## config.mk

```make
export PLATFORM = ihp-sg13g2
export DESIGN_NAME = pipeline_hazard_controller_flat
export DESIGN_NICKNAME = d
export VERILOG_FILES = /design/src/rtl/pipeline_hazard_controller_pkg.sv /design/src/rtl/pipeline_hazard_controller_if.sv /design/src/rtl/pipeline_hazard_controller_fwd.sv /design/src/rtl/pipeline_hazard_controller.sv /design/src/flat_wrapper.sv
export SDC_FILE = /design/constraint.sdc
export NUM_CORES = 1
export LEC_CHECK = 0
export BUFFER_PORTS_ARGS = -buffer_cell sg13g2_buf_1
export CORE_ASPECT_RATIO = 1.4
export CORE_UTILIZATION = 33
export CTS_CLUSTER_DIAMETER = 150
export DETAILED_ROUTE_END_ITERATION = 7
export GPL_ROUTABILITY_DRIVEN = 0
export GPL_TIMING_DRIVEN = 0
export SLEW_MARGIN = 20
export SYNTH_ARGS = -nofsm -noshare
export SYNTH_HDL_FRONTEND = slang
export SYNTH_HIERARCHICAL = 1
export SYNTH_SLANG_ARGS = --single-unit
```

## constraint.sdc

```tcl
create_clock -name clk -period 2.2 [get_ports clk]
set_clock_uncertainty 0.2 [all_clocks]
set_input_delay 0.44 -clock clk [delete_from_list [all_inputs] [get_ports clk]]
set_output_delay 0.44 -clock clk [all_outputs]
set_load 0.03 [all_outputs]
```

## src/rtl/pipeline_hazard_controller_pkg.sv

```systemverilog
// Shared types and constants for the MIPS pipeline hazard controller.
// Holds the FSM encoding, the forwarding-select codes and a register-match helper.
package mips_pipe_pkg;

    typedef enum logic [1:0] {
        RUN        = 2'd0,
        LOAD_STALL = 2'd1,
        MEM_WAIT   = 2'd2,
        FLUSH      = 2'd3
    } pipe_state_e;

    localparam logic [1:0] FWD_REG   = 2'b00;
    localparam logic [1:0] FWD_MEMWB = 2'b01;
    localparam logic [1:0] FWD_EXMEM = 2'b10;

    localparam logic [4:0] REG_ZERO = 5'd0;

    // A writer supplies src only if it really writes a register other than $0.
    function automatic logic reg_hit(input logic       we,
                                     input logic [4:0] rd,
                                     input logic [4:0] src);
        return we & (rd != REG_ZERO) & (rd == src);
    endfunction

endpackage

```

## src/rtl/pipeline_hazard_controller_if.sv

```systemverilog
// Pipeline-side signal bundle for the hazard controller.
// master = pipeline datapath, slave = hazard controller.
interface pipeline_hazard_controller_if;

    logic [4:0] id_rs;
    logic [4:0] id_rt;
    logic       id_uses_rt;
    logic       id_valid;
    logic       idex_memread;
    logic [4:0] idex_rt;
    logic [4:0] ex_rs;
    logic [4:0] ex_rt;
    logic       exmem_regwrite;
    logic [4:0] exmem_rd;
    logic       memwb_regwrite;
    logic [4:0] memwb_rd;
    logic       exmem_branch;
    logic       exmem_zero;
    logic       mem_busy;

    logic       pc_write;
    logic       ifid_write;
    logic       pipe_write;
    logic       idex_bubble;
    logic       pcsrc;
    logic       flush;
    logic [1:0] fwd_a;
    logic [1:0] fwd_b;

    modport master (
        output id_rs, id_rt, id_uses_rt, id_valid, idex_memread, idex_rt,
               ex_rs, ex_rt, exmem_regwrite, exmem_rd, memwb_regwrite, memwb_rd,
               exmem_branch, exmem_zero, mem_busy,
        input  pc_write, ifid_write, pipe_write, idex_bubble, pcsrc, flush,
               fwd_a, fwd_b
    );

    modport slave (
        input  id_rs, id_rt, id_uses_rt, id_valid, idex_memread, idex_rt,
               ex_rs, ex_rt, exmem_regwrite, exmem_rd, memwb_regwrite, memwb_rd,
               exmem_branch, exmem_zero, mem_busy,
        output pc_write, ifid_write, pipe_write, idex_bubble, pcsrc, flush,
               fwd_a, fwd_b
    );

endinterface

```

## src/rtl/pipeline_hazard_controller_fwd.sv

```systemverilog
// ALU operand forwarding selects for the EX stage.
// EX/MEM has priority over MEM/WB; $0 is never forwarded.
module forwarding_unit
    import mips_pipe_pkg::*;
(
    input  logic       exmem_regwrite,
    input  logic [4:0] exmem_rd,
    input  logic       memwb_regwrite,
    input  logic [4:0] memwb_rd,
    input  logic [4:0] ex_rs,
    input  logic [4:0] ex_rt,
    output logic [1:0] fwd_a,
    output logic [1:0] fwd_b
);

    always_comb begin
        fwd_a = FWD_REG;
        if (reg_hit(exmem_regwrite, exmem_rd, ex_rs)) begin
            fwd_a = FWD_EXMEM;
        end else if (reg_hit(memwb_regwrite, memwb_rd, ex_rs)) begin
            fwd_a = FWD_MEMWB;
        end
    end

    always_comb begin
        fwd_b = FWD_REG;
        if (reg_hit(exmem_regwrite, exmem_rd, ex_rt)) begin
            fwd_b = FWD_EXMEM;
        end else if (reg_hit(memwb_regwrite, memwb_rd, ex_rt)) begin
            fwd_b = FWD_MEMWB;
        end
    end

endmodule

```

## src/rtl/pipeline_hazard_controller.sv

```systemverilog
// Hazard/sequencing controller for the 5-stage MIPS pipeline: load-use stalls,
// taken-branch flushes, memory-wait freeze with timeout, and operand forwarding.
module pipeline_hazard_controller
    import mips_pipe_pkg::*;
#(
    parameter int unsigned CNT_W        = 16,
    parameter int unsigned WAIT_TIMEOUT = 64
) (
    input  logic                          clk,
    input  logic                          reset,
    pipeline_hazard_controller_if.slave   hz,
    output logic [1:0]                    state,
    output logic [CNT_W-1:0]              stall_cnt,
    output logic [CNT_W-1:0]              flush_cnt,
    output logic                          timeout_err
);

    localparam int unsigned     WAIT_W   = $clog2(WAIT_TIMEOUT + 1);
    localparam logic [WAIT_W-1:0] WAIT_MAX = WAIT_W'(WAIT_TIMEOUT);

    pipe_state_e       state_q, state_d;
    logic [CNT_W-1:0]  stall_cnt_q, stall_cnt_d;
    logic [CNT_W-1:0]  flush_cnt_q, flush_cnt_d;
    logic [WAIT_W-1:0] wait_cnt_q, wait_cnt_d;
    logic              timeout_err_q, timeout_err_d;

    logic       taken;
    logic       lu;
    logic       pc_write_c;
    logic       ifid_write_c;
    logic       pipe_write_c;
    logic       idex_bubble_c;
    logic       pcsrc_c;
    logic       flush_c;
    logic [1:0] fwd_a_c;
    logic [1:0] fwd_b_c;

    function automatic logic [CNT_W-1:0] sat_inc(input logic [CNT_W-1:0] v);
        return (v == '1) ? v : v + 1'b1;
    endfunction

    forwarding_unit u_fwd (
        .exmem_regwrite (hz.exmem_regwrite),
        .exmem_rd       (hz.exmem_rd),
        .memwb_regwrite (hz.memwb_regwrite),
        .memwb_rd       (hz.memwb_rd),
        .ex_rs          (hz.ex_rs),
        .ex_rt          (hz.ex_rt),
        .fwd_a          (fwd_a_c),
        .fwd_b          (fwd_b_c)
    );

    // The instruction in IF/ID is a flushed slot while in FLUSH, so lu is masked there.
    always_comb begin
        taken = hz.exmem_branch & hz.exmem_zero;
        lu    = hz.id_valid & hz.idex_memread & (hz.idex_rt != REG_ZERO) &
                ((hz.idex_rt == hz.id_rs) | (hz.id_uses_rt & (hz.idex_rt == hz.id_rt))) &
                (state_q != FLUSH);
    end

    always_comb begin
        state_d       = RUN;
        stall_cnt_d   = stall_cnt_q;
        flush_cnt_d   = flush_cnt_q;
        wait_cnt_d    = '0;
        timeout_err_d = timeout_err_q;
        pc_write_c    = 1'b1;
        ifid_write_c  = 1'b1;
        pipe_write_c  = 1'b1;
        idex_bubble_c = 1'b0;
        pcsrc_c       = 1'b0;
        flush_c       = 1'b0;

        if (hz.mem_busy) begin
            // Full freeze; a pending taken branch stays in EX/MEM until memory frees.
            pc_write_c   = 1'b0;
            ifid_write_c = 1'b0;
            pipe_write_c = 1'b0;
            state_d      = MEM_WAIT;
            stall_cnt_d  = sat_inc(stall_cnt_q);
            wait_cnt_d   = (wait_cnt_q == WAIT_MAX) ? wait_cnt_q : wait_cnt_q + 1'b1;
            if (wait_cnt_d == WAIT_MAX) begin
                timeout_err_d = 1'b1;
            end
        end else if (taken) begin
            pcsrc_c     = 1'b1;
            flush_c     = 1'b1;
            state_d     = FLUSH;
            flush_cnt_d = sat_inc(flush_cnt_q);
        end else if (lu) begin
            pc_write_c    = 1'b0;
            ifid_write_c  = 1'b0;
            idex_bubble_c = 1'b1;
            state_d       = LOAD_STALL;
            stall_cnt_d   = sat_inc(stall_cnt_q);
        end
    end

    always_ff @(posedge clk or negedge reset) begin
        if (!reset) begin
            state_q       <= RUN;
            stall_cnt_q   <= '0;
            flush_cnt_q   <= '0;
            wait_cnt_q    <= '0;
            timeout_err_q <= 1'b0;
        end else begin
            state_q       <= state_d;
            stall_cnt_q   <= stall_cnt_d;
            flush_cnt_q   <= flush_cnt_d;
            wait_cnt_q    <= wait_cnt_d;
            timeout_err_q <= timeout_err_d;
        end
    end

    // Combinational controls are held inactive for the whole time reset is low.
    always_comb begin
        hz.pc_write    = reset & pc_write_c;
        hz.ifid_write  = reset & ifid_write_c;
        hz.pipe_write  = reset & pipe_write_c;
        hz.idex_bubble = reset & idex_bubble_c;
        hz.pcsrc       = reset & pcsrc_c;
        hz.flush       = reset & flush_c;
        hz.fwd_a       = reset ? fwd_a_c : FWD_REG;
        hz.fwd_b       = reset ? fwd_b_c : FWD_REG;
    end

    assign state       = state_q;
    assign stall_cnt   = stall_cnt_q;
    assign flush_cnt   = flush_cnt_q;
    assign timeout_err = timeout_err_q;

endmodule

```

## src/flat_wrapper.sv

```systemverilog
// flat-port wrapper written by rule: the top's interface ports become plain ports
module pipeline_hazard_controller_flat import mips_pipe_pkg::*;
#(
    parameter int unsigned CNT_W        = 16,
    parameter int unsigned WAIT_TIMEOUT = 64
)
  (clk, reset, state, stall_cnt, flush_cnt, timeout_err, hz_id_rs, hz_id_rt, hz_id_uses_rt, hz_id_valid, hz_idex_memread, hz_idex_rt, hz_ex_rs, hz_ex_rt, hz_exmem_regwrite, hz_exmem_rd, hz_memwb_regwrite, hz_memwb_rd, hz_exmem_branch, hz_exmem_zero, hz_mem_busy, hz_pc_write, hz_ifid_write, hz_pipe_write, hz_idex_bubble, hz_pcsrc, hz_flush, hz_fwd_a, hz_fwd_b);
  pipeline_hazard_controller_if hz_i ();
  input  logic clk;
  input  logic reset;
  output logic [1:0] state;
  output logic [CNT_W-1:0] stall_cnt;
  output logic [CNT_W-1:0] flush_cnt;
  output logic timeout_err;
  input wire logic [$bits(hz_i.id_rs)-1:0] hz_id_rs;
  input wire logic [$bits(hz_i.id_rt)-1:0] hz_id_rt;
  input wire logic [$bits(hz_i.id_uses_rt)-1:0] hz_id_uses_rt;
  input wire logic [$bits(hz_i.id_valid)-1:0] hz_id_valid;
  input wire logic [$bits(hz_i.idex_memread)-1:0] hz_idex_memread;
  input wire logic [$bits(hz_i.idex_rt)-1:0] hz_idex_rt;
  input wire logic [$bits(hz_i.ex_rs)-1:0] hz_ex_rs;
  input wire logic [$bits(hz_i.ex_rt)-1:0] hz_ex_rt;
  input wire logic [$bits(hz_i.exmem_regwrite)-1:0] hz_exmem_regwrite;
  input wire logic [$bits(hz_i.exmem_rd)-1:0] hz_exmem_rd;
  input wire logic [$bits(hz_i.memwb_regwrite)-1:0] hz_memwb_regwrite;
  input wire logic [$bits(hz_i.memwb_rd)-1:0] hz_memwb_rd;
  input wire logic [$bits(hz_i.exmem_branch)-1:0] hz_exmem_branch;
  input wire logic [$bits(hz_i.exmem_zero)-1:0] hz_exmem_zero;
  input wire logic [$bits(hz_i.mem_busy)-1:0] hz_mem_busy;
  output wire logic [$bits(hz_i.pc_write)-1:0] hz_pc_write;
  output wire logic [$bits(hz_i.ifid_write)-1:0] hz_ifid_write;
  output wire logic [$bits(hz_i.pipe_write)-1:0] hz_pipe_write;
  output wire logic [$bits(hz_i.idex_bubble)-1:0] hz_idex_bubble;
  output wire logic [$bits(hz_i.pcsrc)-1:0] hz_pcsrc;
  output wire logic [$bits(hz_i.flush)-1:0] hz_flush;
  output wire logic [$bits(hz_i.fwd_a)-1:0] hz_fwd_a;
  output wire logic [$bits(hz_i.fwd_b)-1:0] hz_fwd_b;
  assign hz_i.id_rs = hz_id_rs;
  assign hz_i.id_rt = hz_id_rt;
  assign hz_i.id_uses_rt = hz_id_uses_rt;
  assign hz_i.id_valid = hz_id_valid;
  assign hz_i.idex_memread = hz_idex_memread;
  assign hz_i.idex_rt = hz_idex_rt;
  assign hz_i.ex_rs = hz_ex_rs;
  assign hz_i.ex_rt = hz_ex_rt;
  assign hz_i.exmem_regwrite = hz_exmem_regwrite;
  assign hz_i.exmem_rd = hz_exmem_rd;
  assign hz_i.memwb_regwrite = hz_memwb_regwrite;
  assign hz_i.memwb_rd = hz_memwb_rd;
  assign hz_i.exmem_branch = hz_exmem_branch;
  assign hz_i.exmem_zero = hz_exmem_zero;
  assign hz_i.mem_busy = hz_mem_busy;
  assign hz_pc_write = hz_i.pc_write;
  assign hz_ifid_write = hz_i.ifid_write;
  assign hz_pipe_write = hz_i.pipe_write;
  assign hz_idex_bubble = hz_i.idex_bubble;
  assign hz_pcsrc = hz_i.pcsrc;
  assign hz_flush = hz_i.flush;
  assign hz_fwd_a = hz_i.fwd_a;
  assign hz_fwd_b = hz_i.fwd_b;
  pipeline_hazard_controller #(.CNT_W(CNT_W), .WAIT_TIMEOUT(WAIT_TIMEOUT)) u_core (.clk(clk), .reset(reset), .hz(hz_i), .state(state), .stall_cnt(stall_cnt), .flush_cnt(flush_cnt), .timeout_err(timeout_err));
endmodule
```

# Word-level counts from Yosys, hierarchy flattened
# Cells that the tools add are included.
# Widths: inputs -> output; s select.
# classes
add_sub_neg	3
n_reduce_logical	7
eq_ne	12
bitwise_logic	19
mux	24
# op_table
cell	count
$mux 16	4
$add 16x1->16 const B	2
$eq 16x16->1 const B	2
$eq 5x5->1	6
$and 1x1->1	16
$reduce_bool 5->1	3
$eq 7x7->1 const B	2
$mux 7	2
$mux 1	12
$mux 2	6
$add 7x1->7 const B	1
$ne 2x2->1 const B	2
$reduce_and 2->1	2
$reduce_and 3->1	1
$not 1->1	2
$reduce_bool 2->1	1
$or 1x1->1	1
# totals
register_bits	42
word_cells	70
out_inout_bits	45
inputBits	45

# Logic depth before layout (Yosys ltp)
# depth
ltp_word	9
ltp_mapped	8
ltp_nobuf	6

# Cells and area by module
# Netlist, hierarchy kept.
# by_module_without_submodules
module	area_each_um2	cells_each	seq_area_each_um2	n_inst
pipeline_hazard_controller	3721.3	195	2057.5	1
forwarding_unit	431.8	34	0.0	1

# Worst setup path after synthesis
# No wires, ideal clock.
# synth_timing
path_type	input -> output
start	input port hz_idex_rt[3]
end	output port hz_pc_write
slack_ns	0.326
arrival_time_ns	1.234
t_required_ns	1.560
path_buffers	1
stages	6
path_cell_list	xor2_1 nor4_1 a22oi_1 or2_1 and2_1 buf_1
# synth_between
elab_chain_len	9
elab_cells_between_ends	12
cone_classes	2 x eq/ne; 3 x mux; 6 x bitwise; 1 x reduce/logical
# synth_rtl
element	line	source
start: declaration	flat_wrapper.sv:20	input wire logic [$bits(hz_i.idex_rt)-1:0] hz_idex_rt;
$eq 5x5->1	pipeline_hazard_controller.sv:57	((hz.idex_rt == hz.id_rs) | (hz.id_uses_rt & (hz.idex_rt == hz.id_rt))) &
$and 1x1->1	pipeline_hazard_controller.sv:57	
$or 1x1->1	pipeline_hazard_controller.sv:57	
$and 1x1->1 (*)	pipeline_hazard_controller.sv:56	lu = hz.id_valid & hz.idex_memread & (hz.idex_rt != REG_ZERO) &
$and 1x1->1 (*)	pipeline_hazard_controller.sv:57	
$mux 1 (*) (3 in a row)	n/a	
$and 1x1->1 (*)	n/a	
end: declaration	flat_wrapper.sv:30	output wire logic [$bits(hz_i.pc_write)-1:0] hz_pc_write;
# Mark *: on every way between the ends. The rest lies on a longest branch, timed or not.

# Worst setup path after layout
# layout_timing
start	input port hz_idex_rt[3]
end	output port hz_pc_write
# layout_between
elab_chain_len	9
elab_cells_between_ends	12
cone_classes	2 x eq/ne; 3 x mux; 6 x bitwise; 1 x reduce/logical
# layout_rtl
element	line	source
$eq 5x5->1	pipeline_hazard_controller.sv:57	
$and 1x1->1	pipeline_hazard_controller.sv:57	
$or 1x1->1	pipeline_hazard_controller.sv:57	
$and 1x1->1 (*)	pipeline_hazard_controller.sv:56	
$and 1x1->1 (*)	pipeline_hazard_controller.sv:57	
$mux 1 (*)	pipeline_hazard_controller.sv:90	end else if (lu) begin
$mux 1 (*)	pipeline_hazard_controller.sv:85	end else if (taken) begin
$mux 1 (*)	pipeline_hazard_controller.sv:74	if (hz.mem_busy) begin
$and 1x1->1 (*)	pipeline_hazard_controller.sv:117	hz.pc_write = reset & pc_write_c;
# Marked as above.

==> summary.md <==
| Metric | Value |
|---|---|
| Max frequency | slightly below 500 MHz |
| Endpoints failing setup | 0 |
| Family with the most delay on the worst path | simple AND/OR/NAND/NOR gates |
| Clock Latency Late Sink | about 230 ps |
| First-pass GRT wire length | ~13000 µm |
| Reg area | roughly 2100 µm² |
| Largest net degree at the start of global routing | 9 |
| Metal2 GRT Util | between 10% and 20% |
| Register area share after synthesis | between 40% and 50% |
| Beginning of the critical path | hz_idex_rt[3] |
| Worst endpoint required time | 1560 ps |
| CTS Buffer Depth | 2 |
| Multi-input logic area | between 1500 and 2000 µm² |
| Post-Syn Area | just over 4000 µm² |
| CTS tree | built |
| Top FF cell, synth | dfrbpq_1 |
| Final Max Slew Viols | 0 |
| DRC Markers | 0 |
| Max-fanout violation count | 0 |
| Worst Max-Slew Pin Slew | about 270 ps |
| Area fraction in compound gates after synthesis | under 10% |
| Final net count | 387 |
| LEAKAGE | about 460 nW |
| Grt ovf | 0 |
| Max H-tree Level | 3 |
| CP most frequent cell | buf_1 |
| Hold Path Class | register to register |
| Distinct cells, synth | 28 |
| Initial antenna violation count | 0 |
| Simple-Gate Fraction of Synth Area | a little over a fifth |
| Wire length on Metal2 | 4350 µm |
| Count of final hold-check violations | 0 |
| Routed WL per cell | roughly 25 µm |
| I/O pin cnt | 90 |
| Reg2reg path depth | 11 |
| Xor/xnor share of the synthesized area | roughly 22% |
| Area after DPL | 4880 µm² |
| Row Count | 34 |
| Crit path max-delay cell type | nor4_1 |
| Commonest cells post-synth | 42 x dfrbpq_1, 34 x xnor2_1, 29 x xor2_1 |
| Worst path arrival time | between 1000 and 1500 ps |
| Vias in the first global route | between 2000 and 2500 |
| GR Layer Usage Metal4 | less than 1% |
| CP Buf/Inv Count | 3 |
| Layout cell share with drive strength beyond 1 | 5.20% |
| DRT iter0 DRCs | 61 |
| Final WL | about 8500 µm |
| # port buffers | 89 |
| Syn avg cell area | 18.1 µm² |
| DR vias | 1872 |
| Critical path peak fanout | 4 |
| Synth top area share | between 40% and 50% |
| N_diodes | 0 |
| Syn Inst Count | 229 |
| Area contributors post-synth | dfrbpq_1 50%, xnor2_1 12%, xor2_1 10% |
| CP Cell Sequence | buf_1 -> xor2_1 -> nor4_1 -> a22oi_1 -> or2_1 -> and2_1 -> buf_1 -> buf_1 |
| Pre-CTS setup slack | -120 ps |
| Via/cell ratio | between 5 and 6 |
| Clock-pin transition on the worst setup and hold timing paths | around 40 ps |
| Critical path launch point type | input port |
| Busiest grt layer | Metal2 |
| Hpwl dp | around 7000 µm |
| Reg2Reg Launch Point | u_core/stall_cnt[0] |
| Setup ws final | 132 ps |
| Fillers | roughly 760 |
| Tapcells | 0 |
| Most frequent cell after synthesis | dfrbpq_1 |
| Min cycle time layout | between 2000 and 2500 ps |
| Number of routed nets with antenna violations | 0 |
| Overall routing resource usage | ~5.5% |
| Final Instance Count excl. Fillers | approximately 350 |
| WL Metal4 | 47 µm |
| Portion of netlist area occupied by mux cells | less than 1% |
| Metal3 Track Usage GR | 9.12% |
| Main combinational cell family by area after synthesis | XOR/XNOR gates |
| Post-route cell area | between 5000 and 6000 µm² |
| Number of CTS-inserted buffers | 9 |
| R2R Path End | u_core/stall_cnt[2] |
| Clock Sinks | 42 |
| Outcome | finished, final reports clean |
| Synth Register Bits | between 40 and 50 |
| Clk root buf | buf_4 |
| Slew HR | 89.1% |
| WL Metal3 | roughly 4100 µm |
| Initial Utilization | 34.3% |
| Unrepaired setup endpoints after global routing | false |
| Final period util | 94.0% |
| Worst Setup End Kind | output pin |
| DR pass1 iterations | 4 |
| Die Ht | 168 µm |
| Pwr Total | about 1.9 mW |
| Peak per-stage delay on the critical path | about 230 ps |
| Area delta synth->final | 21.9% |
| Total die area | 21800 µm² |
| Number of synthesis warnings | 5 |
| Critical Setup Path Class | input port to output pin |
| Core area | between 10000 and 15000 µm² |
| Crit path depth | 8 |
| Worst setup endpoint | hz_pc_write |
| Net count after synthesis | between 200 and 300 |
| Peak VDD IR | about 2.0 mV |
| Post-synth top area cell | dfrbpq_1 |
| PD cells | approximately 370 nW/µm² |
| Cells after DPL | around 330 |
| Die span in x | approximately 130 µm |
| R2R setup slack | roughly 190 ps |
| Max_cap viols | 0 |
[kinds of logic (layout without fill, tap and decap cells)]
family	Yosys count	after routing
AOI/OAI and AO/OA	15	15
xor gates and xnor gates	63	63
buffers and inverters	13	130
DFF	42	42
muxes	1	1
and+or+nand+nor	95	95
[flip-flops by register name, indices dropped and copies added, names as in the netlist]
| signal | cells |
|---|---|
| u_core/wait_cnt_q | 7 |
| u_core/flush_cnt | 16 |
| u_core/timeout_err | 1 |
| u_core/state | 2 |
| u_core/stall_cnt | 16 |
[layout make-up]
type	count	area share, %
plain buffers	5	1.40
repair buffers	102	14.7
clock inverters	6	0.645
clock buffers	9	2.58
multi-input cells	174	39.1
inverters	8	0.860
flip-flops and latches	42	40.6
[report_power, final]
group | internal [mW] | switching [mW]
Sequential | 1.17 | 0.0703
Combinational | 0.122 | 0.205
Clock | 0.158 | 0.173
Total | 1.45 | 0.448
[cells in the final DEF, fill, tap and decap left out, types with 5 or more instances in the layout]
master and n:
buf_1 101, dfrbpq_1 42, xnor2_1 34, xor2_1 29, nand2_1 17, nor2_1 16
inv_1 14, nand3_1 13, buf_4 9, and2_1 9, nand4_1 8, nor3_1 7
o21ai_1 6, nor4_1 5
[timing repair]
action,in CTS,in global routing
hold buffers,0,0
setup buffers,0,3
setup endpoints to repair,3,11
gates resized for setup,1,1
pin swaps,0,1
[routing by layer]
metal | share of wire [%] | up-vias
Metal2 | 51 | 815
Metal3 | 48 | 12
Metal4 | 0.55 | 0
Metal5 | 0 | -
Metal1 | - | 1045
[metrics by stage]
stage	hold WS, ps	setup TNS, ps	util (%)
6_report	87.2	0	41.9
5_1_grt	106	0	41.9
4_1_cts	93.1	0	41.7
3_5_place_dp	80.3	-688	40.4
3_3_place_gp	74.5	-3290	39.7
2_1_floorplan	111	0	-
[worst min path at each step]
stage                     cells past startpoint  slack (ps)                  from              endpoint
final                                         1          90    u_core/timeout_err    u_core/timeout_err
after global routing                          1         110    u_core/timeout_err    u_core/timeout_err
after CTS                                     1          90  u_core/flush_cnt[11]  u_core/flush_cnt[11]
after detailed placement                      1          80  u_core/flush_cnt[11]  u_core/flush_cnt[11]
after global placement                        1          70    u_core/timeout_err    u_core/timeout_err
after floorplan                               2         110  u_core/wait_cnt_q[1]  u_core/wait_cnt_q[1]
Note: power is estimated with default switching activity, not from simulation.
